`src/rtl/lcd_pkg.sv`:
```
// Shared types, timing defaults and configuration table for the 4-bit LCD bus sequencer.
package lcd_pkg;

    localparam int unsigned T_EN_DEF  = 12;
    localparam int unsigned T_NIB_DEF = 50;
    localparam int unsigned T_CMD_DEF = 2000;
    localparam int unsigned T_CLR_DEF = 82000;
    localparam int unsigned CNT_W_DEF = 17;

    typedef enum logic [2:0] {
        S_IDLE,
        S_INIT,
        S_CFG,
        S_BUSY,
        S_READY
    } seq_state_t;

    typedef enum logic [2:0] {
        S_TX_IDLE,
        S_HI_EN,
        S_GAP,
        S_LO_EN,
        S_SETTLE
    } tx_state_t;

    // Entry 0 is sent first: function set, entry mode, display on, clear.
    localparam logic [3:0][7:0] CFG_ROM = {8'h01, 8'h0C, 8'h06, 8'h28};
    localparam logic [2:0]      CFG_LEN = 3'd4;

    // Clear (0x01) and home (0x02) need the long settle; 0x00 falls in the same bucket.
    function automatic logic is_long_cmd(input logic rs, input logic [7:0] data);
        return !rs && (data <= 8'h02);
    endfunction

endpackage

```
`src/rtl/lcd_nibble_tx.sv`:
```
// Serialises one byte as two E-strobed nibbles followed by a command settle delay.
module lcd_nibble_tx
    import lcd_pkg::*;
#(
    parameter int unsigned T_EN  = T_EN_DEF,
    parameter int unsigned T_NIB = T_NIB_DEF,
    parameter int unsigned T_CMD = T_CMD_DEF,
    parameter int unsigned T_CLR = T_CLR_DEF,
    parameter int unsigned CNT_W = CNT_W_DEF
) (
    input  logic       CLK,
    input  logic       RST,
    input  logic       start,
    input  logic       rs,
    input  logic [7:0] data,
    output logic       done,
    output logic       e,
    output logic       rs_out,
    output logic [3:0] d
);

    tx_state_t        state;
    logic [CNT_W-1:0] cnt;
    logic [7:0]       data_q;

    // Each phase loads N-1 on entry and leaves on zero, giving exactly N cycles.
    always_ff @(posedge CLK or posedge RST) begin
        if (RST) begin
            state  <= S_TX_IDLE;
            cnt    <= '0;
            data_q <= '0;
            rs_out <= '0;
            e      <= '0;
            d      <= '0;
        end else begin
            case (state)
                S_TX_IDLE: begin
                    if (start) begin
                        state  <= S_HI_EN;
                        cnt    <= CNT_W'(T_EN - 1);
                        data_q <= data;
                        rs_out <= rs;
                        e      <= 1'b1;
                        d      <= data[7:4];
                    end
                end
                S_HI_EN: begin
                    if (cnt == '0) begin
                        state <= S_GAP;
                        cnt   <= CNT_W'(T_NIB - 1);
                        e     <= 1'b0;
                    end else begin
                        cnt <= cnt - CNT_W'(1);
                    end
                end
                S_GAP: begin
                    if (cnt == '0) begin
                        state <= S_LO_EN;
                        cnt   <= CNT_W'(T_EN - 1);
                        e     <= 1'b1;
                        d     <= data_q[3:0];
                    end else begin
                        cnt <= cnt - CNT_W'(1);
                    end
                end
                S_LO_EN: begin
                    if (cnt == '0) begin
                        state <= S_SETTLE;
                        cnt   <= is_long_cmd(rs_out, data_q) ? CNT_W'(T_CLR - 1) : CNT_W'(T_CMD - 1);
                        e     <= 1'b0;
                    end else begin
                        cnt <= cnt - CNT_W'(1);
                    end
                end
                S_SETTLE: begin
                    if (cnt == '0) begin
                        state  <= S_TX_IDLE;
                        rs_out <= 1'b0;
                        d      <= '0;
                    end else begin
                        cnt <= cnt - CNT_W'(1);
                    end
                end
                default: state <= S_TX_IDLE;
            endcase
        end
    end

    assign done = (state == S_SETTLE) && (cnt == '0);

endmodule

```
`src/rtl/lcd_bus_sequencer.sv`:
```
// LCD bus owner: runs the init FSM handshake, sends the configuration table, then serves byte writes.
module lcd_bus_sequencer
    import lcd_pkg::*;
#(
    parameter int unsigned T_EN  = T_EN_DEF,
    parameter int unsigned T_NIB = T_NIB_DEF,
    parameter int unsigned T_CMD = T_CMD_DEF,
    parameter int unsigned T_CLR = T_CLR_DEF,
    parameter int unsigned CNT_W = CNT_W_DEF
) (
    input  logic       CLK,
    input  logic       RST,
    input  logic       START,
    output logic       INI,
    input  logic       INILISTO,
    input  logic [4:0] SF_ENDINI,
    input  logic       WR_REQ,
    input  logic       WR_RS,
    input  logic [7:0] WR_DATA,
    output logic       WR_ACK,
    output logic       READY,
    output logic       LCD_E,
    output logic       LCD_RS,
    output logic       LCD_RW,
    output logic [3:0] SF_D
);

    seq_state_t state;
    logic [2:0] idx;
    logic       tx_start;
    logic       tx_rs;
    logic [7:0] tx_data;
    logic       tx_done;
    logic       tx_e;
    logic       tx_rs_out;
    logic [3:0] tx_d;

    always_ff @(posedge CLK or posedge RST) begin
        if (RST) begin
            state <= S_IDLE;
            idx   <= '0;
            INI   <= '0;
            READY <= '0;
        end else begin
            case (state)
                S_IDLE: begin
                    if (START) begin
                        state <= S_INIT;
                        INI   <= 1'b1;
                    end
                end
                S_INIT: begin
                    if (INILISTO) begin
                        state <= S_CFG;
                        INI   <= 1'b0;
                    end
                end
                S_CFG: begin
                    idx   <= idx + 3'd1;
                    state <= S_BUSY;
                end
                S_BUSY: begin
                    if (tx_done) begin
                        if (idx < CFG_LEN) begin
                            state <= S_CFG;
                        end else begin
                            state <= S_READY;
                            READY <= 1'b1;
                        end
                    end
                end
                S_READY: begin
                    if (WR_REQ) begin
                        state <= S_BUSY;
                        READY <= 1'b0;
                    end
                end
                default: state <= S_IDLE;
            endcase
        end
    end

    // Acknowledge is combinational so the requester sees it in the accepting cycle.
    always_comb begin
        tx_start = 1'b0;
        tx_rs    = 1'b0;
        tx_data  = '0;
        WR_ACK   = 1'b0;
        if (state == S_CFG) begin
            tx_start = 1'b1;
            tx_data  = CFG_ROM[idx[1:0]];
        end else if (state == S_READY && WR_REQ) begin
            tx_start = 1'b1;
            tx_rs    = WR_RS;
            tx_data  = WR_DATA;
            WR_ACK   = 1'b1;
        end
    end

    lcd_nibble_tx #(
        .T_EN  (T_EN),
        .T_NIB (T_NIB),
        .T_CMD (T_CMD),
        .T_CLR (T_CLR),
        .CNT_W (CNT_W)
    ) u_tx (
        .CLK    (CLK),
        .RST    (RST),
        .start  (tx_start),
        .rs     (tx_rs),
        .data   (tx_data),
        .done   (tx_done),
        .e      (tx_e),
        .rs_out (tx_rs_out),
        .d      (tx_d)
    );

    always_comb begin
        LCD_E  = tx_e;
        LCD_RS = tx_rs_out;
        SF_D   = tx_d;
        if (state == S_INIT) begin
            LCD_E  = SF_ENDINI[4];
            LCD_RS = 1'b0;
            SF_D   = SF_ENDINI[3:0];
        end
    end

    assign LCD_RW = 1'b0;

endmodule

```
`config.mk`:
```
export PLATFORM = asap7
export DESIGN_NAME = lcd_bus_sequencer
export DESIGN_NICKNAME = d
export VERILOG_FILES = /design/src/rtl/lcd_pkg.sv /design/src/rtl/lcd_nibble_tx.sv /design/src/rtl/lcd_bus_sequencer.sv
export SDC_FILE = /design/constraint.sdc
export NUM_CORES = 1
export LEC_CHECK = 0
export ABC_AREA = 1
export BUFFER_PORTS_ARGS = -buffer_cell BUFx2_ASAP7_75t_R
export CORE_UTILIZATION = 49
export CORNER = TC
export CTS_BUF_LIST = BUFx2_ASAP7_75t_R BUFx4_ASAP7_75t_R BUFx8_ASAP7_75t_R
export CTS_CLUSTER_SIZE = 10
export DETAILED_ROUTE_END_ITERATION = 10
export PLACE_DENSITY = 0.7
export REMOVE_ABC_BUFFERS = 1
export SLEW_MARGIN = 20
export SYNTH_ARGS = -nofsm -noshare
export SYNTH_HDL_FRONTEND = slang
export SYNTH_SLANG_ARGS = --single-unit
```
`constraint.sdc`:
```
# times in ps, capacitances in fF
create_clock -name CLK -period 420 [get_ports CLK]
set_input_delay 63 -clock CLK [delete_from_list [all_inputs] [get_ports CLK]]
set_output_delay 63 -clock CLK [all_outputs]
set_load 2 [all_outputs]
```
==> results of run 1 <==
## state kept, by name (all words and copies together) (netlist names), 3 cells and up
register / cells
idx: 3
state: 3
u_tx.state: 3
u_tx.cnt: 17
u_tx.d: 4
u_tx.data_q: 8
## through the flow
stage          hold slack, ps  area (um2)  cells
2_1_floorplan            55.2        43.0    347
3_3_place_gp             56.7        47.3    444
3_5_place_dp             57.8        47.3    444
4_1_cts                  29.8        47.9    452
5_1_grt                  28.7        47.9    452
6_report                 31.3        47.9    452
## power breakdown
part | leakage [nW] | switching [mW] | internal [mW]
Combinational | 25.4 | 0.296 | 0.195
Clock | 0.699 | 0.0391 | 0.0231
Sequential | 6.69 | 0.0509 | 0.168
Total | 32.8 | 0.386 | 0.386
## logic make-up (layout without fill, tap and decap cells)
logic type,count (synthesis),count (layout),share of synthesized area
XOR/XNOR,16,16,0.0612
AO/OA/AOI/OAI,90,90,0.239
AND/OR/NAND/NOR,110,110,0.253
flip-flops,42,42,0.380
other,2,43,0.00209
buffers and inverters,52,85,0.0651
## cell usage in the layout, fill, tap and decap left out, drive strengths merged, types with 2 or more instances in the layout
cell,instances
INV,47
DFFASRHQN,42
TIEHI,42
BUF,38
NAND2,35
NOR2,29
AO21,26
AOI21,26
OAI21,24
AND3,23
XOR2,13
AND2,12
AOI22,4
OAI22,4
NAND3,3
XNOR2,3
NOR3,3
AND4,2
OR3,2
OA21,2
AO32,2
## critical path, cell delays in order (launching register included)
cell and delay (ps):
DFFASRHQNx1 82, INVx1 45, AND3x1 53, INVx1 25, AO21x1 25, BUFx2 22
## metal layers
layer	track usage	vias up	routed length, um
M5	0.0198	0	19
M3	0.160	105	376
M1	-	1124	-
M6	0	0	0
M4	0.0216	19	51
M7	0	-	0
M2	0.164	1565	273
## layout make-up
| cell class | instances | area [um2] |
|---|---|---|
| Fill cell | 475 | 33.9 |
| Multi-Input combinational cell | 216 | 23.2 |
| Sequential cell | 42 | 15.9 |
| Timing Repair Buffer | 31 | 2.32 |
| Inverter | 46 | 2.04 |
| Tap cell | 66 | 1.92 |
| Tie cell | 43 | 1.88 |
| Clock buffer | 7 | 0.612 |
| Clock inverter | 1 | 0.0583 |
## worst min path at each step
stage	end	slack [ps]
6_report	INI	31
5_1_grt	INI	29
4_1_cts	INI	30
3_5_place_dp	INI	58
3_3_place_gp	INI	57
2_1_floorplan	INI	55
==> impl_metrics.ini, run 1 <==
[worst_setup_path]
cp-startpoint = state[0]
cp.arrival_ps = 310
r2r_cells = 9
reg2reg_from = u_tx.state[2]
end_kind = output port
crit_end = SF_D[3]
crit_fanout = 9
r2r_slack_ps = 55
crit_required_ps = 357
r2r-end = u_tx.state[0]
worstSetupPathType = reg -> out
start_kind = flop

[grt]
grt_pass1_wl_um = 1220
grt_overflow = 0
grtUsageTotal = 0.0752
grt_pass1_vias = 2703
grt_max_degree = 43

[status]
status = finished, final reports clean

[cts]
cts_tree = built
cts-htree-levels = 2
cts-buffers-inserted = 5
cts_setup_buffers = 0
clkLatencyLatePin_ps = 55
holdBufCountCts = 0
clockRootBuffer = BUFx2
cts_buffer_depth = 2
path_clk_slew_ps = 39
cts_sinks = 42
cts.repair.resized = 0

[floorplan]
core_area_um2 = 81.8
ioPinCount = 29
die_width_um = 11.2
die_y_um = 11.2
die_area_um2 = 126
start_util = 0.512
rows = 33

[drt]
vias = 2813
dr.pass1.iters = 4
drt-initial-drc-count = 24
drc = 0
routedWlPerCell_um = 1.59
ant_nets = 0
wirelength_um = 720
viasPerCell = 6.22

[hold_path]
min_path_cells = 3
min-delay-start = INILISTO
hp-class = in -> reg

[placement]
place_ws_ps = 61.8
gp_congestion = 0.532
io_buffer_count = 27
place.detailed.hpwl_um = 571

[sta]
worst_slew_pin_slew_ps = 135
final-setup-viol-count = 0
period_needed_ps = 373
finalClockSkew_ps = 5.56
setup_tns_ps = 0
clock.fmax_mhz = 2680
relSlewSlack = 0.578
hold_viol_final = 0
final.period_utilization = 0.887
slew_violations = 0
rsz0062_at_grt = false
worst_slack_ps = 47.5

[power_and_ir_drop]
powerDensity_mw_per_mm2 = 16100
p_leak_nw = 32.8
ir_drop_mv = 3.56
finalPower_mw = 0.772

[synth]
synth-main-ff-cell = DFFASRHQNx1
synth_common_cells = 44 x INVx1, 42 x DFFASRHQNx1, 31 x NAND2x1
yosysTopAreaCellShare = 0.380
ys_types = 33
yosysSeqAreaShare = 0.380
netlist_instances = 312
synthArstFlopShare = 1.00
syn_avg_cell_area_um2 = 0.134
synth.area.top_cells = DFFASRHQNx1 38%, AOI21x1 7.2%, OAI21x1 6.7%
netlist_area_um2 = 41.9
ys_warn_count = 1
synth_most_common_cell = INVx1
synth_top_area_cell = DFFASRHQNx1
ys_ff_latch = 42

[flow_run]
maxCapViolCount = 0

[finish]
utilization = 0.586
area_growth_pct = 14.4
antenna_cells = 0
drive_gt1_frac = 0.199
num-nets-final = 404
No activity file was read; power rests on OpenSTA's default activity.
==> run 2, diff against run 1 <==
- CORE_UTILIZATION: 49 -> 61
- PLACE_DENSITY: 0.7 -> 0.83
==> run 2 against run 1 <==
Net effect:
- final cell count decreased by 1.3%
- power about the same
- fmax decreased by 0.84%
- via count increased by 1.7%
- first-iteration DRC count increased by 75%
- sequential power about the same
- wire length unchanged
- clock skew increased by 0.17 ps
- largest power group unchanged
==> impl_metrics.ini, run 2 (synthesized netlist as in run 1, its figures left out) <==
[status]
status = finished, final reports clean

[worst_setup_path]
cp_cell_sequence = INVx1 -> AND3x1 -> INVx1 -> AO21x1 -> BUFx2
cp-startpoint = state[0]
cp_common_cell = INVx1
crit_fanout = 9
end_kind = output port
cp.arrival_ps = 313
start_kind = flop
cp_slowest_cell = DFFASRHQNx1
reg2reg_from = u_tx.state[2]
worstSetupPathType = reg -> out
worst_path_largest_cell_delay_ps = 81
path_delay_family = buffers and inverters
cp.buffers_inverters = 3
crit_required_ps = 357

[cts]
path_clk_slew_ps = 38
clockRootBuffer = BUFx2
cts_sinks = 42
cts_tree = built
clkLatencyLatePin_ps = 55
holdBufCountCts = 0
cts.repair.resized = 0
cts_setup_buffers = 0
cts-htree-levels = 2
cts-buffers-inserted = 5
cts_buffer_depth = 2

[sta]
finalClockSkew_ps = 5.73
holdWs_ps = 32.0
clock.fmax_mhz = 2660
relSlewSlack = 0.483
hold_viol_final = 0
slew_violations = 0
setup_tns_ps = 0
rsz0062_at_grt = false
final.period_utilization = 0.895
final-setup-viol-count = 0
worst_slew_pin_slew_ps = 165
period_needed_ps = 376

[floorplan]
die_area_um2 = 106
ioPinCount = 29
start_util = 0.626
core_area_um2 = 66.9
die_width_um = 10.3
die_y_um = 10.3
rows = 30

[drt]
drc = 0
routedWlPerCell_um = 1.61
dr.pass1.iters = 3
wirelength_um = 720
viasPerCell = 6.41
vias = 2860
ant_nets = 0
drt-initial-drc-count = 42

[power_and_ir_drop]
ir_drop_mv = 4.12
powerDensity_mw_per_mm2 = 16200
p_clk_frac = 0.078
pwr-share-seq = 0.284
p_sw_frac = 0.500
intPower_mw = 0.386
p_leak_nw = 32.8
combPwrFrac = 0.638
switching_power_mw = 0.386

[grt]
grt_pass1_wl_um = 1210
use_m3 = 0.186
m4_usage = 0.0225
grt_overflow = 0
grt_max_degree = 25
grtUsageTotal = 0.0861
grt_pass1_vias = 2687
grt-busiest-layer = M3
grtUsagem2 = 0.182

[finish]
layout_commonest_cell = INVx1
largest_reg_flops = 17
multi_input_area_um2 = 23.2
largestRegisters = u_tx.cnt x17, u_tx.data_q x8, u_tx.d x4
drive_gt1_frac = 0.199
area_growth_pct = 14.0
top_register = u_tx.cnt
seqCellArea_um2 = 15.9
antenna_cells = 0
fillers = 376
mostFrequentLayoutCells = 44 x INVx1, 42 x DFFASRHQNx1, 42 x TIEHIx1
num-nets-final = 404

[placement]
place.detailed.hpwl_um = 582
io_buffer_count = 27
gp_congestion = 0.545

[hold_path]
hp-class = in -> reg
min-delay-start = INILISTO

[flow_run]
maxCapViolCount = 0
[run 2: per-stage QoR]
stage	std cells	instance area [um2]	total power, mW	setup slack (ps)	util
floorplan	347	43.0	0.649	74.1	-
global placement	438	47.1	0.709	66.1	0.703
detailed placement	438	47.1	0.716	61.2	0.703
CTS	446	47.7	0.776	47.9	0.714
global route	446	47.7	0.804	33.9	0.714
finish	446	47.7	0.773	44.3	0.714
[run 2: cell type report]
type,count,area share
clock buffer,7,0.0128
timing repair buffer,31,0.0485
multi-input combinational,216,0.485
clock inverter,1,0.00122
tie,43,0.0394
sequential,42,0.333
inverter,46,0.0427
tap,60,0.0366
[run 2: path summary, 6_finish.rpt]
kind / cells past startpoint / slack [ps] / to
setup / recovery: 5 / 44 / SF_D[3]
hold / removal: 3 / 32 / INI
setup reg to reg: 9 / 56 / u_tx.state[0]
hold reg to reg: 1 / 58 / u_tx.e
max in group asynchronous: 3 / 270 / u_tx.cnt[2]
min in group asynchronous: 2 / 40 / idx[0]
[run 2: tightest hold or removal path, cell delays in order]
cell and delay, ps:
BUFx2 13, AND2x2 20, AOI22x1 11
[run 2: power by group through the flow]
stage	Clock (mW)	Sequential (mW)	Combinational, mW
detailed placement	0	0.223	0.493
finish	0.0603	0.220	0.493
CTS	0.0616	0.219	0.495
global route	0.0644	0.224	0.516
floorplan	0	0.216	0.433
global placement	0	0.222	0.487
[run 2: metal layers]
metal	up-vias	routed length, um	share of wire
M5	0	20	0.028
M2	1596	262	0.36
M6	0	0	0
M4	21	46	0.064
M3	119	391	0.54
M7	-	0	0
M1	1124	-	-
==> run 3, diff against run 2 <==
- CORE_ASPECT_RATIO: default -> 1.5
- clock period: 420 -> 400 ps (I/O delays scaled with it)
==> run 3 against run 2 <==
Net effect:
- first-iteration DRC count rose by 40%
- hold slack worse by 4.2 ps
- core utilization is 0.60 points higher
- clock power fell by 5.8%
- clock-buffer cell count shrank 2
- critical path depth did not move
- setup slack got worse by 13 ps
- die area grew 0.65%
- combinational power rose by 5.5%
- sequential power grew 5%
- clock skew barely moved
- global-route usage rose by 0.34 points
- critical path type unchanged
==> impl_metrics.ini, run 3 (synthesized netlist as in run 1, its figures left out) <==
[sta]
final.period_utilization = 0.922
hold_viol_final = 0
finalClockSkew_ps = 5.70
worst_slew_pin_slew_ps = 125
final-setup-viol-count = 0
clock.fmax_mhz = 2710
slew_violations = 0
period_needed_ps = 369
rsz0062_at_grt = false
setup_tns_ps = 0
relSlewSlack = 0.609

[finish]
antenna_cells = 0
largest_reg_flops = 17
layout_commonest_cell = INVx1
largestRegisters = u_tx.cnt x17, u_tx.data_q x8, u_tx.d x4
drive_gt1_frac = 0.202
mostFrequentLayoutCells = 44 x INVx1, 42 x DFFASRHQNx1, 42 x TIEHIx1
utilization = 0.719
area_growth_pct = 14.9
num-nets-final = 405
stdcell_area_um2 = 48.1
top_register = u_tx.cnt
fillers = 372

[cts]
cts_setup_buffers = 0
cts_buffer_depth = 2
cts-htree-levels = 2
cts_sinks = 42
clkLatencyLatePin_ps = 56
cts-buffers-inserted = 5
path_clk_slew_ps = 38
clockRootBuffer = BUFx2
holdBufCountCts = 0
cts.repair.resized = 0
cts_tree = built

[power_and_ir_drop]
ir_drop_mv = 3.65
p_leak_nw = 32.7
finalPower_mw = 0.808
powerDensity_mw_per_mm2 = 16800

[floorplan]
ioPinCount = 29
die_area_um2 = 107
start_util = 0.626
die_width_um = 8.77
core_area_um2 = 66.9
die_y_um = 12.2
rows = 37

[drt]
vias = 2828
ant_nets = 0
drc = 0
drt-initial-drc-count = 59
wirelength_um = 719
wl_m4_um = 49
dr.pass1.iters = 2
viasPerCell = 6.13
routedWlPerCell_um = 1.56
dr_wl_m3_um = 429
drt-m2-wl_um = 218

[worst_setup_path]
worstSetupPathType = reg -> out
crit_fanout = 9
start_kind = flop
cp.arrival_ps = 309
end_kind = output port
crit_required_ps = 340

[flow_run]
maxCapViolCount = 0

[status]
status = finished, final reports clean

[hold_path]
hp-class = in -> reg

[grt]
grt_pass1_vias = 2797
grtUsageTotal = 0.0895
grt_overflow = 0
grt_pass1_wl_um = 1240
grt_max_degree = 43

[placement]
io_buffer_count = 27
placed_cell_area_um2 = 47.6
gp_congestion = 0.541
place.detailed.hpwl_um = 580
run 3: worst max-delay path, cell delays in order (launching register included):
cell and delay [ps]:
DFFASRHQNx1 80, INVx1 46, AND3x1 55, INVx1 25
AO21x1 25, BUFx2 21
run 3: per-stage QoR:
stage / setup slack (ps) / hold slack [ps] / std cells
2_1_floorplan: 54.1 / 55.2 / 347
3_3_place_gp: 49.7 / 56.9 / 453
3_5_place_dp: 44.1 / 58.8 / 453
4_1_cts: 31.5 / 26.1 / 461
5_1_grt: 17.4 / 24.8 / 461
6_report: 31.2 / 27.8 / 461
run 3: layer usage:
layer | part of all wire | track usage
M2 | 0.30 | 0.160
M3 | 0.60 | 0.218
M4 | 0.068 | 0.0236
M5 | 0.031 | 0.0280
M6 | 0 | 0
M7 | 0 | 0
run 3: power by group:
group	internal (mW)	switching (mW)	total [mW]
combinational	0.207	0.314	0.520
clock	0.0151	0.0417	0.0568
sequential	0.176	0.0545	0.231
total	0.398	0.410	0.808
run 3: cell type report:
cell class | count | area (um2) | share of cell area
clock buffer | 5 | 0.365 | 0.00757
tap | 74 | 2.16 | 0.0448
timing repair buffer | 32 | 2.41 | 0.0500
inverter | 46 | 2.04 | 0.0424
clock inverter | 3 | 0.190 | 0.00394
sequential | 42 | 15.9 | 0.331
multi-input combinational | 216 | 23.2 | 0.481
tie | 43 | 1.88 | 0.0391
run 3: path summary, 6_finish.rpt:
path,startpoint,end,cells after the start,slack (ps)
min reg2reg,READY,READY,1,57
min,INILISTO,INI,3,28
min in group asynchronous,RST,u_tx.data_q[6],3,37
max in group asynchronous,RST,u_tx.e,3,325
max,state[0],SF_D[0],5,31
max reg2reg,u_tx.cnt[0],u_tx.cnt[11],8,39
